### src/rtl/mem_arb_pkg.sv
// Shared types and constants for the two-port single-memory arbiter.
// Holds the FSM state encoding, the port owner encoding, the latched
// transaction record and the default memory read latency.
package mem_arb_pkg;

  localparam int ADDR_W          = 32;
  localparam int DATA_W          = 32;
  // Read latency from the mem_en cycle to valid mem_rdata; legal 1..4.
  localparam int MEM_LAT_DEFAULT = 1;
  // Wait counter holds MEM_LAT-1, so 0..3 fits in two bits.
  localparam int CNT_W           = 2;

  // Encoding is visible on the y debug output and must stay fixed.
  typedef enum logic [1:0] {
    ST_IDLE   = 2'd0,
    ST_ACCESS = 2'd1,
    ST_WAIT   = 2'd2,
    ST_RESP   = 2'd3
  } state_t;

  typedef enum logic {
    OWN_CPU = 1'b0,
    OWN_EXT = 1'b1
  } owner_t;

  // One latched memory transaction as captured from the winning port.
  typedef struct packed {
    logic              we;
    logic [ADDR_W-1:0] addr;
    logic [DATA_W-1:0] wdata;
  } txn_t;

endpackage

### src/rtl/mem_arbiter.sv
// Purpose : round-robin arbiter giving a CPU port and an external loader/debug
//           port shared access to one single-port synchronous memory.
// Latency : request seen in IDLE at t -> write ack at t+2, read ack at t+2+MEM_LAT.
// Backpr. : requesters hold req until their one-cycle ack; cpu_stall mirrors
//           the CPU wait. Only one transaction is ever in flight.
// Ports   : clk/reset (sync, active-high); cpu_* and ext_* request ports with
//           ack/rdata returns; mem_* memory strobe/address/data; cpu_stall;
//           y = current FSM state for debug.
module mem_arbiter
  import mem_arb_pkg::*;
#(
  parameter int MEM_LAT = MEM_LAT_DEFAULT
) (
  input  logic              clk,
  input  logic              reset,
  // CPU port
  input  logic              cpu_req,
  input  logic              cpu_we,
  input  logic [ADDR_W-1:0] cpu_addr,
  input  logic [DATA_W-1:0] cpu_wdata,
  output logic              cpu_ack,
  output logic [DATA_W-1:0] cpu_rdata,
  output logic              cpu_stall,
  // External loader/debug port
  input  logic              ext_req,
  input  logic              ext_we,
  input  logic [ADDR_W-1:0] ext_addr,
  input  logic [DATA_W-1:0] ext_wdata,
  output logic              ext_ack,
  output logic [DATA_W-1:0] ext_rdata,
  // Memory side
  output logic              mem_en,
  output logic              mem_we,
  output logic [ADDR_W-1:0] mem_addr,
  output logic [DATA_W-1:0] mem_wdata,
  input  logic [DATA_W-1:0] mem_rdata,
  // Debug
  output logic [1:0]        y
);

  // Value loaded into the wait counter when a read leaves ACCESS.
  localparam logic [CNT_W-1:0] LAT_INIT = CNT_W'(MEM_LAT - 1);

  state_t            r_state;
  state_t            w_state_nxt;
  owner_t            r_owner;
  owner_t            r_last_owner;
  txn_t              r_txn;
  logic [CNT_W-1:0]  r_cnt;
  logic [DATA_W-1:0] r_rdata;
  logic [DATA_W-1:0] r_cpu_rdata;
  logic [DATA_W-1:0] r_ext_rdata;

  logic              w_any_req;
  owner_t            w_pick;
  txn_t              w_cpu_txn;
  txn_t              w_ext_txn;
  logic              w_in_resp;
  logic [DATA_W-1:0] w_resp_dat;

  // --------------------------------------------------------------------------
  // State register
  // --------------------------------------------------------------------------
  always_ff @(posedge clk) begin
    if (reset) begin
      r_state <= ST_IDLE;
    end else begin
      r_state <= w_state_nxt;
    end
  end

  // --------------------------------------------------------------------------
  // Next state, round-robin pick and all outputs
  // --------------------------------------------------------------------------
  always_comb begin
    w_state_nxt = r_state;
    w_any_req   = cpu_req | ext_req;
    w_cpu_txn   = '{we: cpu_we, addr: cpu_addr, wdata: cpu_wdata};
    w_ext_txn   = '{we: ext_we, addr: ext_addr, wdata: ext_wdata};

    // Under contention the port that was served last loses; a lone
    // requester always wins regardless of history.
    w_pick = OWN_CPU;
    if (cpu_req && ext_req) begin
      w_pick = (r_last_owner == OWN_CPU) ? OWN_EXT : OWN_CPU;
    end else if (ext_req) begin
      w_pick = OWN_EXT;
    end

    case (r_state)
      ST_IDLE: begin
        if (w_any_req) begin
          w_state_nxt = ST_ACCESS;
        end
      end
      ST_ACCESS: begin
        w_state_nxt = r_txn.we ? ST_RESP : ST_WAIT;
      end
      ST_WAIT: begin
        if (r_cnt == '0) begin
          w_state_nxt = ST_RESP;
        end
      end
      ST_RESP: begin
        w_state_nxt = ST_IDLE;
      end
      default: begin
        w_state_nxt = ST_IDLE;
      end
    endcase

    // The memory strobe exists only in ACCESS, so a transaction can never
    // issue more than one memory cycle even if reset lands mid-flight.
    mem_en    = (r_state == ST_ACCESS);
    mem_we    = (r_state == ST_ACCESS) & r_txn.we;
    mem_addr  = r_txn.addr;
    mem_wdata = r_txn.wdata;

    // Writes return zero data; reads return what WAIT captured.
    w_in_resp  = (r_state == ST_RESP);
    w_resp_dat = r_txn.we ? '0 : r_rdata;

    cpu_ack = w_in_resp & (r_owner == OWN_CPU);
    ext_ack = w_in_resp & (r_owner == OWN_EXT);

    // Response data is visible in the ack cycle itself and is then held
    // in the per-port register, so the other port's value never moves.
    cpu_rdata = cpu_ack ? w_resp_dat : r_cpu_rdata;
    ext_rdata = ext_ack ? w_resp_dat : r_ext_rdata;

    cpu_stall = cpu_req & ~cpu_ack;
    y         = r_state;
  end

  // --------------------------------------------------------------------------
  // Transaction latch, wait counter and read-data capture
  // --------------------------------------------------------------------------
  always_ff @(posedge clk) begin
    if (reset) begin
      r_txn        <= '0;
      r_owner      <= OWN_CPU;
      r_last_owner <= OWN_EXT;  // CPU wins the first contention after reset
      r_cnt        <= '0;
      r_rdata      <= '0;
      r_cpu_rdata  <= '0;
      r_ext_rdata  <= '0;
    end else begin
      case (r_state)
        ST_IDLE: begin
          if (w_any_req) begin
            r_owner <= w_pick;
            r_txn   <= (w_pick == OWN_EXT) ? w_ext_txn : w_cpu_txn;
          end
        end
        ST_ACCESS: begin
          if (!r_txn.we) begin
            r_cnt <= LAT_INIT;
          end
        end
        ST_WAIT: begin
          // Counter reaching zero marks the cycle the memory data is valid.
          if (r_cnt == '0) begin
            r_rdata <= mem_rdata;
          end else begin
            r_cnt <= r_cnt - 1'b1;
          end
        end
        ST_RESP: begin
          r_last_owner <= r_owner;
          if (r_owner == OWN_CPU) begin
            r_cpu_rdata <= w_resp_dat;
          end else begin
            r_ext_rdata <= w_resp_dat;
          end
        end
        default: begin
          r_cnt <= '0;
        end
      endcase
    end
  end

endmodule
### config.mk
export PLATFORM = asap7
export DESIGN_NAME = mem_arbiter
export DESIGN_NICKNAME = d
export VERILOG_FILES = /design/src/rtl/mem_arb_pkg.sv /design/src/rtl/mem_arbiter.sv
export SDC_FILE = /design/constraint.sdc
export NUM_CORES = 1
export LEC_CHECK = 0
export CORE_MARGIN = 0.75
export CORE_UTILIZATION = 50
export CORNER = TC
export DETAILED_ROUTE_END_ITERATION = 7
export DONT_BUFFER_PORTS = 1
export PLACE_DENSITY_LB_ADDON = 0.05
export SYNTH_ARGS = -nofsm -noshare
export SYNTH_HDL_FRONTEND = slang
export SYNTH_SLANG_ARGS = --single-unit
### constraint.sdc
# times in ps, capacitances in fF
create_clock -name clk -period 290 [get_ports clk]
set_input_delay 43.5 -clock clk [delete_from_list [all_inputs] [get_ports clk]]
set_output_delay 43.5 -clock clk [all_outputs]
set_load 3 [all_outputs]
==> impl_metrics.env, run 1 <==
export IMPL_finalPower_mw=1.93
export IMPL_drc_errors=0
export IMPL_peakVddDrop_uv=5810
export IMPL_tightest_slew_ps=161
export IMPL_slew_headroom_pct=49.8
export IMPL_nets=1275
export IMPL_power_density_nw_per_um2=13500
export IMPL_fin_crit_sh_pct=122
export IMPL_io_buffers=0
export IMPL_initial_core_util_pct=50.6
export IMPL_worstPathRequired_ps=247
export IMPL_first_pass_iters=4
export IMPL_dp_hpwl_um=1730
export IMPL_min_period_ps=354
export IMPL_path_clk_slew_ps=18
export IMPL_yosysWarnings=1
export IMPL_fmax_mhz=2830
export IMPL_finalClockSkew_ps=4.87
export IMPL_drv_slew=0
export IMPL_synth_comb_area_leader="simple AND/OR/NAND/NOR gates"
export IMPL_m2_length_um=951
export IMPL_drt_wl_total_um=2660
export IMPL_arrival_ps=310
export IMPL_cts_made_buffers=17
export IMPL_worstSetupPathType="flip-flop to output pin"
export IMPL_clock_path_buffers=2
export IMPL_final_common_cell="BUFx2"
export IMPL_grt_pass1_wl_um=4070
export IMPL_worst_slack_ps=-63.6
export IMPL_hold_worst_slack_ps=6.36
export IMPL_grt_overflow=0
export IMPL_syn_area_um2=120
export IMPL_drtIter0Drc=207
export IMPL_vias=8521
export IMPL_final_cell_area_um2=143
export IMPL_cts_sinks=167
export IMPL_root_buffer="BUFx4"
export IMPL_synthAdderAreaFrac_pct=0
export IMPL_m4WireLength_um=255
export IMPL_synth_compound_area_share_pct=20.4
export IMPL_status="finished with violations"
export IMPL_viasPerCell=6.90
export IMPL_synthToLayoutAreaGrowth_pct=19.3
export IMPL_synthCells=985
export IMPL_grt_max_degree=70
export IMPL_rows=57
export IMPL_place_area_um2=115
export IMPL_dieHeight_um=17.0
export IMPL_synth_seq_cells=167
export IMPL_htree_levels=4
export IMPL_p_leak_nw=145
export IMPL_routedWlPerCell_um=2.15
export IMPL_path_max_fanout=8
export IMPL_ys_types=21
export IMPL_dp_slack_ps=10.9
export IMPL_clk_latency_ps=84
export IMPL_hold_viol=0
export IMPL_synth_xor_area_share_pct=0
export IMPL_dieWidth_um=17.0
export IMPL_num_antenna_cells=0
export IMPL_hold_class="input port to flip-flop"
export IMPL_rsz0062_at_grt="yes"
export IMPL_core_um2=238
export IMPL_ioPinCount=301
export IMPL_syn_area_per_cell_um2=0.122
export IMPL_most_common_layout_cells="BUFx2 (201), DFFHQNx1 (167), NAND2x1 (130)"
export IMPL_syn_nets=1151
export IMPL_ys_seq_area_share_pct=40.5
export IMPL_tritoncts="done"
export IMPL_violations="setup timing"
export IMPL_setup_violations=66
export IMPL_place_congestion=0.551
export IMPL_synth_simple_area_share_pct=27.1
export IMPL_first_global_vias=8418
export IMPL_m3_length_um=1310
export IMPL_async_flop_share_pct=0
export IMPL_cp_end_kind="output pin"
export IMPL_worstSetupStartpointType="flip-flop"
export IMPL_track_usage_pct=10.9
export IMPL_ys_dominant_reg_cell="DFFHQNx1"
export IMPL_nFillCells=1201
export IMPL_antenna_left=0
export IMPL_max_cap_violations=0
export IMPL_die_area_um2=289
export IMPL_drive_gt1_share_pct=54.7
## path summary, 6_finish.rpt
check                start            end  slack (ps)  cells after the start
max                   y[1]  cpu_rdata[11]         -64                      7
min          mem_rdata[22]    r_rdata[22]           6                      3
max reg2reg           y[1]     r_rdata[0]        0.04                      6
min reg2reg       r_cnt[1]       r_cnt[1]          70                      2
## power by group
group	switching, mW	leakage (nW)	internal, mW	total, mW
registers	0.0403	37.2	0.766	0.806
logic	0.217	97.9	0.208	0.425
clock network	0.277	9.47	0.425	0.702
total	0.534	145	1.40	1.93
## cells in the mapped netlist (3+ instances only)
cell type / n / area share, %
NOR2x1: 67 / 4.9
DFFHQNx1: 167 / 41
OR4x1: 3 / 0.25
AO32x1: 3 / 0.29
NAND2x1: 131 / 9.5
BUFx3: 18 / 1.3
BUFx2: 109 / 6.6
BUFx6f: 6 / 0.73
AND3x1: 4 / 0.29
AND2x2: 133 / 9.7
INVx1: 73 / 2.7
AO21x1: 67 / 4.9
OA211x2: 97 / 9.4
OR2x2: 32 / 2.3
OA21x2: 66 / 5.6
## worst max-delay path, cell delays in order (launching register included)
cell and delay (ps):
DFFHQNx1 65, NOR2x1 24, NAND2x1 23, INVx3 17, BUFx12f 24, BUFx6f 26, NOR2x1 17, OR2x6 26
## through the flow
| stage | std cells | setup TNS (ps) | util [%] |
|---|---|---|---|
| 4_1_cts | 1226 | -3897 | 58.6 |
| 2_1_floorplan | 985 | 0 | - |
| 3_5_place_dp | 987 | 0 | 48.5 |
| 3_3_place_gp | 987 | 0 | 48.5 |
| 6_report | 1235 | -3826 | 60.3 |
| 5_1_grt | 1235 | -4640 | 60.3 |
## routing by layer
| layer | share of wire, % | vias to the layer above | track usage, % |
|---|---|---|---|
| M1 | - | 3352 | - |
| M2 | 36 | 4394 | 23.2 |
| M3 | 49 | 585 | 22.3 |
| M4 | 9.6 | 186 | 4.37 |
| M5 | 5.3 | 2 | 3.59 |
| M6 | 0 | 2 | 0 |
| M7 | 0 | - | 0 |
## cells by family after synthesis
| logic type | count (synthesis) |
|---|---|
| flops | 167 |
| compound gates | 235 |
| buf+inv | 211 |
| simple gates | 372 |
## state kept, by name, summed over array words and instances (netlist names), 2 cells and up
| name | count |
|---|---|
| r_cpu_rdata | 32 |
| r_cnt | 2 |
| r_rdata | 32 |
| r_ext_rdata | 32 |
| y | 2 |
| mem_wdata | 32 |
| mem_addr | 32 |
## cell type report
cell class              count  area, um^2  area share (%)
clock buffers              24        5.60            3.91
clock inverters             7        1.36           0.946
inverters                  75        3.43            2.39
multi-input cells         607        59.9            41.8
flip-flops and latches    167        48.7            34.0
well taps                 114        3.32            2.32
repair buffers            241        21.1            14.7
## timing repair
action | CTS | global route
setup endpoints to repair | 67 | 118
hold buffers | 199 | 1
hold endpoints to repair | 114 | 1
setup buffers | 5 | 6
gates cloned | 4 | 5
resized for setup | 36 | 58
pin swaps | 2 | 27
Power figures use the tool's default switching activity.
==> inputs of run 2 (changes only) <==
--- a/config.mk
+++ b/config.mk
@@ -5,12 +5,13 @@
 export SDC_FILE = /design/constraint.sdc
 export NUM_CORES = 1
 export LEC_CHECK = 0
-export CORE_MARGIN = 0.75
+export CORE_MARGIN = 1.5
 export CORE_UTILIZATION = 50
 export CORNER = TC
 export DETAILED_ROUTE_END_ITERATION = 7
 export DONT_BUFFER_PORTS = 1
 export PLACE_DENSITY_LB_ADDON = 0.05
+export SKIP_CTS_REPAIR_TIMING = 1
 export SYNTH_ARGS = -nofsm -noshare
 export SYNTH_HDL_FRONTEND = slang
 export SYNTH_SLANG_ARGS = --single-unit
==> impl_metrics.env, run 2 (synthesis gave the netlist of run 1 again) <==
export IMPL_status="finished with violations"
export IMPL_violations="setup timing"
export IMPL_dp_slack_ps=5.83
export IMPL_cp_cell_sequence="BUFx3 -> NOR2x2 -> NAND2x2 -> INVx5 -> BUFx16f -> AND2x4 -> OR2x6"
export IMPL_multi_input_area_um2=61.1
export IMPL_arrival_ps=319
export IMPL_grt_pass1_wl_um=3990
export IMPL_clock_path_buffers=2
export IMPL_combPwrFrac_pct=21.8
export IMPL_min_period_ps=363
export IMPL_p_leak_nw=151
export IMPL_peakVddDrop_uv=4690
export IMPL_htree_levels=4
export IMPL_finalClockSkew_ps=5.78
export IMPL_io_buffers=0
export IMPL_nFillCells=1111
export IMPL_p_int_mw=1.42
export IMPL_setup_tns_final_ps=-4506
export IMPL_slew_headroom_pct=64.3
export IMPL_dieWidth_um=18.5
export IMPL_track_usage_pct=9.11
export IMPL_p_sw_uw=542
export IMPL_worstSetupPathType="flip-flop to output pin"
export IMPL_fmax_mhz=2760
export IMPL_initial_core_util_pct=51.5
export IMPL_drtIter0Drc=154
export IMPL_most_common_layout_cells="BUFx2 (201), DFFHQNx1 (167), NAND2x1 (117)"
export IMPL_place_congestion=0.559
export IMPL_worstPathRequired_ps=247
export IMPL_vias=8754
export IMPL_grt_overflow=0
export IMPL_m3_length_um=1390
export IMPL_synthToLayoutAreaGrowth_pct=21.4
export IMPL_drc_errors=0
export IMPL_path_clk_slew_ps=18
export IMPL_fin_util_pct=62.5
export IMPL_seqCellArea_um2=48.7
export IMPL_fin_crit_sh_pct=125
export IMPL_cts_made_buffers=17
export IMPL_hold_viol=0
export IMPL_m4WireLength_um=361
export IMPL_root_buffer="BUFx4"
export IMPL_path_max_fanout=6
export IMPL_antenna_left=0
export IMPL_seqPwrFrac_pct=41.1
export IMPL_hold_class="input port to flip-flop"
export IMPL_drv_slew=0
export IMPL_crit_start="y[0]"
export IMPL_dieHeight_um=18.5
export IMPL_core_um2=234
export IMPL_die_area_um2=342
export IMPL_num_antenna_cells=0
export IMPL_rows=56
export IMPL_final_common_cell="BUFx2"
export IMPL_min_from="reset"
export IMPL_first_global_vias=7248
export IMPL_drt_wl_total_um=2990
export IMPL_power_density_nw_per_um2=13400
export IMPL_max_stage_delay_ps=65
export IMPL_drive_gt1_share_pct=56.1
export IMPL_max_cap_violations=0
export IMPL_viasPerCell=7.05
export IMPL_dp_hpwl_um=1970
export IMPL_placed_cells=985
export IMPL_cp_end_kind="output pin"
export IMPL_tritoncts="done"
export IMPL_clockPowerShare_pct=37.1
export IMPL_ioPinCount=301
export IMPL_grt_max_degree=65
export IMPL_tightest_slew_ps=114
export IMPL_finalPower_mw=1.96
export IMPL_first_pass_iters=4
export IMPL_timing_rr_start="y[0]"
export IMPL_slowest_stage="DFFHQNx1"
export IMPL_netSwitchingFraction_pct=27.6
export IMPL_cts_sinks=167
export IMPL_rsz0062_at_grt="yes"
export IMPL_layoutNonFillerInstCount=1242
export IMPL_clk_latency_ps=84
export IMPL_setup_violations=67
export IMPL_nets=1283
export IMPL_routedWlPerCell_um=2.41
export IMPL_worstSetupStartpointType="flip-flop"
export IMPL_worst_slack_ps=-72.6
export IMPL_m2_length_um=1040
## run 2: cell count changes in the layout (fill, tap and decap cells not counted), sizes merged
cell  before  now
BUF      265  274
## run 2: worst paths after layout
path,cells after the start,to,slack (ps)
hold / removal,4,r_cnt[1],4
hold reg to reg,2,r_cnt[1],73
setup reg to reg,7,mem_addr[26],0.05
setup / recovery,7,cpu_rdata[11],-73
## run 2: layer usage
layer	global-route usage (%)	up-vias	part of all wire [%]
M7	0	-	0
M3	15.6	652	46
M1	-	3369	-
M4	6.29	183	12
M2	17.9	4548	35
M6	0.432	0	0.13
M5	5.42	2	6.7
## run 2: power by group through the flow
stage	registers, mW	clock network [mW]	logic, mW
4_1_cts	0.807	0.731	0.347
3_5_place_dp	0.829	0	0.346
3_3_place_gp	0.829	0	0.343
5_1_grt	0.808	0.751	0.448
2_1_floorplan	0.825	0	0.361
6_report	0.806	0.726	0.428
## run 2: stage by stage
step | hold WS [ps] | cell area (um^2)
floorplan | 49.2 | 120
global placement | 50.9 | 115
detailed placement | 51.1 | 115
CTS | -39.4 | 123
global route | 1.43 | 146
finish | 4.37 | 146
## run 2: cell type report
class,instances,area share [%]
timing repair inverter,1,0.0600
multi-input combinational,607,41.9
sequential,167,33.4
inverter,75,2.38
clock buffer,26,4.07
timing repair buffer,248,15.1
tap,112,2.24
clock inverter,6,0.870
## run 2: critical path, delay by kind of cell, from the launching register on
kind	cells	cell delay, ps
flops	1	65
buf+inv	3	79
simple gates	4	85
==> inputs of run 3 (changes only) <==
--- a/config.mk
+++ b/config.mk
@@ -11,6 +11,7 @@
 export DETAILED_ROUTE_END_ITERATION = 7
 export DONT_BUFFER_PORTS = 1
 export PLACE_DENSITY_LB_ADDON = 0.05
+export RECOVER_POWER = 25
 export SKIP_CTS_REPAIR_TIMING = 1
 export SYNTH_ARGS = -nofsm -noshare
 export SYNTH_HDL_FRONTEND = slang
==> impl_metrics.env, run 3 (synthesis gave the netlist of run 1 again) <==
export IMPL_status="finished with violations"
export IMPL_violations="setup timing"
export IMPL_cp_end_kind="output pin"
export IMPL_nFillCells=1112
export IMPL_m4_usage_pct=6.29
export IMPL_timing_rr_start="y[0]"
export IMPL_dieWidth_um=18.5
export IMPL_rsz0062_at_grt="yes"
export IMPL_grt_pass1_wl_um=3990
export IMPL_netSwitchingFraction_pct=27.6
export IMPL_hold_class="input port to flip-flop"
export IMPL_worstSetupPathType="flip-flop to output pin"
export IMPL_p_int_mw=1.42
export IMPL_dieHeight_um=18.5
export IMPL_cts_made_buffers=17
export IMPL_power_density_nw_per_um2=13400
export IMPL_root_buffer="BUFx4"
export IMPL_p_sw_uw=541
export IMPL_busiest_layer="M2"
export IMPL_grt_m3_usage_pct=15.6
export IMPL_peakVddDrop_uv=4690
export IMPL_place_area_um2=115
export IMPL_r2r_end="mem_addr[26]"
export IMPL_vias=8754
export IMPL_fin_crit_sh_pct=125
export IMPL_first_global_vias=7248
export IMPL_min_period_ps=363
export IMPL_min_from="reset"
export IMPL_combPwrFrac_pct=21.8
export IMPL_m2_usage_pct=17.9
export IMPL_r2r_worst_path_cells=7
export IMPL_synthToLayoutAreaGrowth_pct=21.3
export IMPL_cp_cell_sequence="BUFx3 -> NOR2x2 -> NAND2x2 -> INVx5 -> BUFx16f -> AND2x4 -> OR2x6"
export IMPL_worstSetupStartpointType="flip-flop"
export IMPL_slew_headroom_pct=64.3
export IMPL_finalClockSkew_ps=5.78
export IMPL_seqPwrFrac_pct=41.1
export IMPL_critPathTopFamily="simple AND/OR/NAND/NOR gates"
export IMPL_path_clk_slew_ps=18
export IMPL_hold_worst_slack_ps=4.37
export IMPL_m2_length_um=1040
export IMPL_htree_levels=4
export IMPL_rrSetupSlack_ps=-34
export IMPL_worstPathRequired_ps=247
export IMPL_max_cap_violations=0
export IMPL_max_stage_delay_ps=65
export IMPL_seqCellArea_um2=48.7
export IMPL_clock_path_buffers=2
export IMPL_p_leak_nw=151
export IMPL_hold_viol=0
export IMPL_worst_slack_ps=-72.6
export IMPL_dp_slack_ps=5.83
export IMPL_core_um2=234
export IMPL_viasPerCell=7.05
export IMPL_track_usage_pct=9.11
export IMPL_drc_errors=0
export IMPL_drtIter0Drc=154
export IMPL_rows=56
export IMPL_slowest_stage="DFFHQNx1"
export IMPL_crit_start="y[0]"
export IMPL_setup_tns_final_ps=-7178
export IMPL_tritoncts="done"
export IMPL_first_pass_iters=4
export IMPL_endpoint="cpu_rdata[11]"
export IMPL_setup_violations=167
export IMPL_dp_hpwl_um=1970
export IMPL_clockPowerShare_pct=37.1
export IMPL_io_buffers=0
export IMPL_num_antenna_cells=0
export IMPL_routedWlPerCell_um=2.41
export IMPL_arrival_ps=319
export IMPL_drt_wl_total_um=2990
export IMPL_m4WireLength_um=361
export IMPL_antenna_left=0
export IMPL_path_max_fanout=6
export IMPL_cp_num_buf_inv=3
export IMPL_drive_gt1_share_pct=56.0
export IMPL_clk_latency_ps=84
export IMPL_final_common_cell="BUFx2"
export IMPL_grt_overflow=0
export IMPL_cts_sinks=167
export IMPL_crit_cells=7
export IMPL_fmax_mhz=2760
export IMPL_drv_slew=0
export IMPL_die_area_um2=342
export IMPL_multi_input_area_um2=61.1
export IMPL_tightest_slew_ps=114
export IMPL_ioPinCount=301
export IMPL_initial_core_util_pct=51.5
export IMPL_m3_length_um=1390
export IMPL_grt_max_degree=65
export IMPL_most_common_layout_cells="BUFx2 (201), DFFHQNx1 (167), NAND2x1 (117)"
export IMPL_place_congestion=0.559
export IMPL_finalPower_mw=1.96
export IMPL_final_cell_area_um2=146
export IMPL_nets=1283
[run 3: cell types whose count changed in the layout (fill, tap and decap cells not counted)]
cell   before  now
INVx5       5    4
INVx1      69   70
[run 3: layout make-up]
class / count / share of cell area, %
Sequential cell: 167 / 33.4
Clock buffer: 26 / 4.07
Inverter: 75 / 2.34
Clock inverter: 6 / 0.870
Timing Repair Buffer: 248 / 15.1
Tap cell: 112 / 2.24
Multi-Input combinational cell: 607 / 41.9
Timing Repair inverter: 1 / 0.0600
[run 3: worst min path at each step]
stage / cells past startpoint / end
after floorplan: 1 / r_last_owner
after global placement: 1 / r_last_owner
after detailed placement: 1 / r_last_owner
after CTS: 1 / r_last_owner
after global routing: 4 / r_cnt[1]
final: 4 / r_cnt[1]
[run 3: tightest hold or removal path, delay by kind of cell]
family,cells,cell delay (ps)
buffers and inverters,3,41
AND/OR/NAND/NOR,1,17
[run 3: layer usage]
metal | share of wire, % | vias to the layer above
M7 | 0 | -
M6 | 0.13 | 0
M5 | 6.7 | 2
M4 | 12 | 183
M3 | 46 | 652
M2 | 35 | 4548
M1 | - | 3369
[run 3: power by group through the flow]
stage / clock network (mW) / registers (mW) / logic (mW)
floorplan: 0 / 0.825 / 0.361
CTS: 0.731 / 0.807 / 0.347
global placement: 0 / 0.829 / 0.343
finish: 0.726 / 0.806 / 0.427
global route: 0.751 / 0.808 / 0.447
detailed placement: 0 / 0.829 / 0.346
[run 3: through the flow]
| stage | util, % | cells |
|---|---|---|
| after global placement | 49.4 | 985 |
| after global routing | 62.4 | 1242 |
| final | 62.4 | 1242 |
| after floorplan | - | 985 |
| after detailed placement | 49.4 | 985 |
| after CTS | 52.5 | 1017 |
